--- src/rtl/imem_loader.sv ---
// Boot-time instruction memory loader: turns a little-endian byte stream
// (word-count header + payload) into consecutive 32-bit memory writes.
module imem_loader #(
    parameter int unsigned       AWIDTH    = 32,
    parameter int unsigned       DWIDTH    = 32,
    parameter logic [AWIDTH-1:0] BASE_ADDR = 32'h0100_0000,
    parameter int unsigned       MAX_WORDS = 1024
) (
    input  logic              clk,
    input  logic              rst,
    input  logic              start_i,
    input  logic              byte_valid_i,
    input  logic [7:0]        byte_data_i,
    output logic              byte_ready_o,
    output logic [AWIDTH-1:0] addr_o,
    output logic [DWIDTH-1:0] data_o,
    output logic              write_en_o,
    output logic              read_en_o,
    output logic              core_hold_o,
    output logic              done_o,
    output logic              err_o
);

    localparam int unsigned IW = $clog2(MAX_WORDS + 1);

    typedef enum logic [2:0] {
        S_IDLE,
        S_HDR,
        S_DATA,
        S_WRITE,
        S_DONE,
        S_ERR
    } state_t;

    state_t            state_q;
    logic [1:0]        bcnt_q;
    logic [23:0]       hdr_q;
    logic [23:0]       word_q;
    logic [IW-1:0]     count_q;
    logic [IW-1:0]     idx_q;
    logic [AWIDTH-1:0] addr_q;
    logic [DWIDTH-1:0] data_q;

    logic [31:0]       count_d;
    logic [31:0]       word_d;
    logic [IW-1:0]     idx_d;
    logic [AWIDTH-1:0] addr_d;
    logic              hdr_bad;
    logic              last_byte;
    logic              take;

    // Only the first three bytes are kept; the fourth is merged straight into
    // the completed value on the edge it arrives.
    always_comb begin
        count_d   = {byte_data_i, hdr_q};
        word_d    = {byte_data_i, word_q};
        hdr_bad   = (count_d == 32'd0) || (count_d > 32'(MAX_WORDS));
        idx_d     = idx_q + IW'(1);
        addr_d    = BASE_ADDR + (AWIDTH'(idx_q) << 2);
        last_byte = (bcnt_q == 2'd3);
        take      = byte_valid_i && byte_ready_o;
    end

    always_ff @(posedge clk or negedge rst) begin
        if (!rst) begin
            state_q <= S_IDLE;
            bcnt_q  <= 2'd0;
            hdr_q   <= '0;
            word_q  <= '0;
            count_q <= '0;
            idx_q   <= '0;
            addr_q  <= '0;
            data_q  <= '0;
        end else begin
            case (state_q)
                S_IDLE, S_DONE, S_ERR: begin
                    if (start_i) begin
                        bcnt_q  <= 2'd0;
                        idx_q   <= '0;
                        state_q <= S_HDR;
                    end
                end
                S_HDR: begin
                    if (take) begin
                        bcnt_q <= bcnt_q + 2'd1;
                        hdr_q  <= {byte_data_i, hdr_q[23:8]};
                        if (last_byte) begin
                            bcnt_q  <= 2'd0;
                            // A legal count always fits in IW bits.
                            count_q <= count_d[IW-1:0];
                            state_q <= hdr_bad ? S_ERR : S_DATA;
                        end
                    end
                end
                S_DATA: begin
                    if (take) begin
                        bcnt_q <= bcnt_q + 2'd1;
                        word_q <= {byte_data_i, word_q[23:8]};
                        if (last_byte) begin
                            addr_q  <= addr_d;
                            data_q  <= DWIDTH'(word_d);
                            state_q <= S_WRITE;
                        end
                    end
                end
                S_WRITE: begin
                    idx_q   <= idx_d;
                    state_q <= (idx_d == count_q) ? S_DONE : S_DATA;
                end
                default: state_q <= S_IDLE;
            endcase
        end
    end

    // Strobes and status are pure decodes of the state register, so nothing
    // on the byte interface reaches an output combinationally.
    assign byte_ready_o = (state_q == S_HDR) || (state_q == S_DATA);
    assign write_en_o   = (state_q == S_WRITE);
    assign read_en_o    = 1'b0;
    assign core_hold_o  = (state_q != S_DONE);
    assign done_o       = (state_q == S_DONE);
    assign err_o        = (state_q == S_ERR);
    assign addr_o       = addr_q;
    assign data_o       = data_q;

endmodule

--- config.mk ---
export PLATFORM = asap7
export DESIGN_NAME = imem_loader
export DESIGN_NICKNAME = d
export VERILOG_FILES = /design/src/rtl/imem_loader.sv
export SDC_FILE = /design/constraint.sdc
export NUM_CORES = 1
export LEC_CHECK = 0
export BUFFER_PORTS_ARGS = -buffer_cell BUFx2_ASAP7_75t_R
export CAP_MARGIN = 10
export CORE_MARGIN = 1.2
export CORE_UTILIZATION = 59
export CORNER = TC
export DETAILED_ROUTE_END_ITERATION = 6
export GPL_ROUTABILITY_DRIVEN = 0
export HOLD_SLACK_MARGIN = 6.0
export PLACE_DENSITY = 0.83
export SLEW_MARGIN = 0
export SYNTH_ARGS = -nofsm -noshare
export SYNTH_HDL_FRONTEND = slang
export SYNTH_SLANG_ARGS = --single-unit
export TNS_END_PERCENT = 1
--- constraint.sdc ---
# times in ps, capacitances in fF
create_clock -name clk -period 354 [get_ports clk]
set_input_delay 0 -clock clk [delete_from_list [all_inputs] [get_ports clk]]
set_output_delay 0 -clock clk [all_outputs]
set_load 1 [all_outputs]
==> run_results.csv <==
group,metric,value,unit
run_status,status,"completed",
worst_setup_path,end_kind,"register",
yosys,yosysMostFrequentCell,"DFFASRHQNx1",
worst_setup_path,crit_type,"reg -> reg",
placement,dp_hpwl,1.17,mm
detailed_routing,route.detailed.drc,0,
floorplanning,core,143,um^2
floorplanning,fp.dieW,14.5,um
clock_tree,cts_root_buf,"BUFx4",
detailed_routing,num_vias,5987,
clock_tree,htreeDepth,4,
final_layout,stdcell_area,105,um^2
clock_tree,cts_made_buffers,17,
detailed_routing,post_drt_wl_per_cell,1.87,um
detailed_routing,drtAntennaViolNets,0,
worst_setup_path,required,427,ps
global_route,grt_pass1_vias,5684,
sta,fin_setup_tns,0,ps
clock_tree,cts_setup_buffers,0,
worst_hold_path,hold_class,"in -> async",
sta,fin_hold_ws,5.57,ps
global_route,grt_start_max_net_pins,63,
detailed_routing,dr.pass1.iters,4,
placement,dp.cells,828,
detailed_routing,wl_m2,552,um
sta,rsz0062_at_grt,"false",
final_layout,fillers,662,
detailed_routing,dr_wl_m3,917,um
placement,port_buffers,60,
final_layout,area_growth,22.2,%
yosys,synth.avg_cell_area,0.148,um^2
yosys,synth-seq-cells,119,
run,maxCapViolCount,0,
clock_tree,clock-sinks,119,
yosys,synth_top_area_share,52.3,%
global_route,grt.overflow.total,0,
worst_setup_path,cp_max_fo,15,
pwr,ir_drop,4.61,mV
floorplanning,num_rows,44,
sta,slew_viol_final,0,
floorplanning,die_area,210,um^2
yosys,ys_warn_count,1,
floorplanning,io_pins,82,
yosys,synth_ff_type,"DFFASRHQNx1",
clock_tree,cts_hold_buf,50,
detailed_routing,drtIter0Drc,160,
yosys,synth_cells,581,
clock_tree,cts_tree,"done",
global_route,grt_first_pass_wirelength,2.79,mm
pwr,p_leak,74.9,nW
sta,setup_viol,0,
detailed_routing,routed_wl,1.70,mm
sta,fmax,3090,MHz
final_layout,seq_area,45.1,um^2
placement,dpl-instance-area,96.7,um^2
worst_setup_path,cp-start-kind,"register",
final_layout,multiInputGateArea,33.8,um^2
clock_tree,clk_pin_slew_worst_paths,14,ps
sta,skew,4.78,ps
final_layout,antenna_cells,0,
final_layout,drive_above_1_share,31.3,%
clock_tree,worstSkewPairLatency,82,ps
clock_tree,clockBufferDepth,2,
sta,finalHoldViolations,0,
final_layout,fin_cells,909,
yosys,synth_area_leaders,"DFFASRHQNx1 (52%), OA21x2 (5.7%), AOI21x1 (5.4%), BUFx2 (4.5%), AO21x1 (4.5%)",
detailed_routing,avgViaCountPerCell,6.59,
yosys,synth_common_cells,"DFFASRHQNx1 (119), INVx1 (67), BUFx2 (53)",
floorplanning,die_h,14.5,um
yosys,syn-cell-area,86.3,um^2
placement,place_ws,39.6,ps
sta,setup_ws,30.1,ps
yosys,synthArstFlopShare,100,%
yosys,synth_seq_area_share,52.3,%
sta,relSlewSlack,42.5,%
final_layout,nets,821,
yosys,ys_types,32,
sta,finalCriticalPeriod,324,ps
detailed_routing,route.m4.wl,181,um
worst_setup_path,arrival,397,ps
floorplanning,initial_core_util,60.3,%
global_route,grtUsageTotal,10.3,%
sta,finalCritPeriodShare,91.5,%
sta,worst_pin_slew,184,ps
pwr,p_per_area,16200,nW/um^2
yosys,synth_top_area_cell,"DFFASRHQNx1",
-- area by class of cell --
cell class	instances	share of cell area [%]
Clock inverter	6	0.443
Sequential cell	119	42.8
Inverter	67	2.78
Clock buffer	25	4.29
Timing Repair Buffer	128	9.38
Multi-Input combinational cell	336	32.1
Tie cell	140	5.81
Tap cell	88	2.43
-- placed cells by master, fill, tap and decap left out --
cell type / count
OA21x2: 48
BUFx2: 111
OR3x1: 12
XNOR2x1: 3
BUFx8: 4
BUFx4: 1
AO22x1: 2
AND5x1: 5
AO32x1: 4
OR4x1: 7
DFFASRHQNx1: 119
INVx4: 2
OAI21x1: 5
OR2x2: 2
BUFx10: 18
AND4x1: 7
OA211x2: 6
OA22x2: 2
INVx3: 4
AOI21x1: 40
AO21x1: 44
AOI22x1: 1
NOR3x1: 4
AND3x1: 36
OAI22x1: 1
AND2x2: 30
BUFx6f: 3
TIELOx1: 21
INVx1: 67
NAND2x1: 42
XNOR2x2: 7
TIEHIx1: 119
XOR2x2: 3
AO221x1: 1
NOR2x1: 21
OR5x1: 3
BUFx3: 16
-- power breakdown --
part           switching [mW]  total [mW]  internal (mW)
clock                   0.158       0.422          0.263
sequential              0.126       0.722          0.597
combinational           0.259       0.559          0.299
-- flip-flops by register name (all words and copies together) (netlist names) --
name,count
addr_o,12
data_o,32
state_q,3
bcnt_q,2
hdr_q,24
word_q,24
count_q,11
idx_q,11
-- cell families after synthesis --
kind of cell | synth area share (%)
AND/OR/NAND/NOR | 18.0
AO/OA/AOI/OAI | 18.7
buffers and inverters | 8.42
flip-flops | 52.3
XOR/XNOR | 2.47
other | 0.101
-- worst paths after layout --
check                                from          to  slack (ps)  cells after the start
setup / recovery               state_q[2]    idx_q[2]          30                      6
hold / removal                        rst   hdr_q[15]           6                      6
setup reg to reg               state_q[2]    idx_q[2]          30                      6
hold reg to reg                count_q[2]  count_q[2]          60                      1
max in group asynchronous             rst   hdr_q[20]         292                      6
min in group clk           byte_data_i[1]  word_q[17]          16                      6
-- worst max-delay path, cell delays in order, from the launching register on --
cell and delay (ps):
DFFASRHQNx1 74, INVx1 29, OR3x1 39, INVx1 50, NOR2x1 62, AO21x1 34, OA21x2 24
-- through the flow --
| stage | power [mW] | util, % |
|---|---|---|
| after floorplan | 1.12 | - |
| after global placement | 1.24 | 67.6 |
| after detailed placement | 1.26 | 67.6 |
| after CTS | 1.70 | 73.7 |
| after global routing | 1.76 | 73.7 |
| final | 1.70 | 73.7 |
-- layer usage --
layer	GRT usage (%)	vias up	part of all wire [%]
M1	-	2218	-
M2	21.8	3322	33
M3	21.8	388	54
M4	3.40	59	11
M5	3.08	0	2.7
M6	0	0	0
M7	0	-	0
Power figures use the tool's default switching activity.
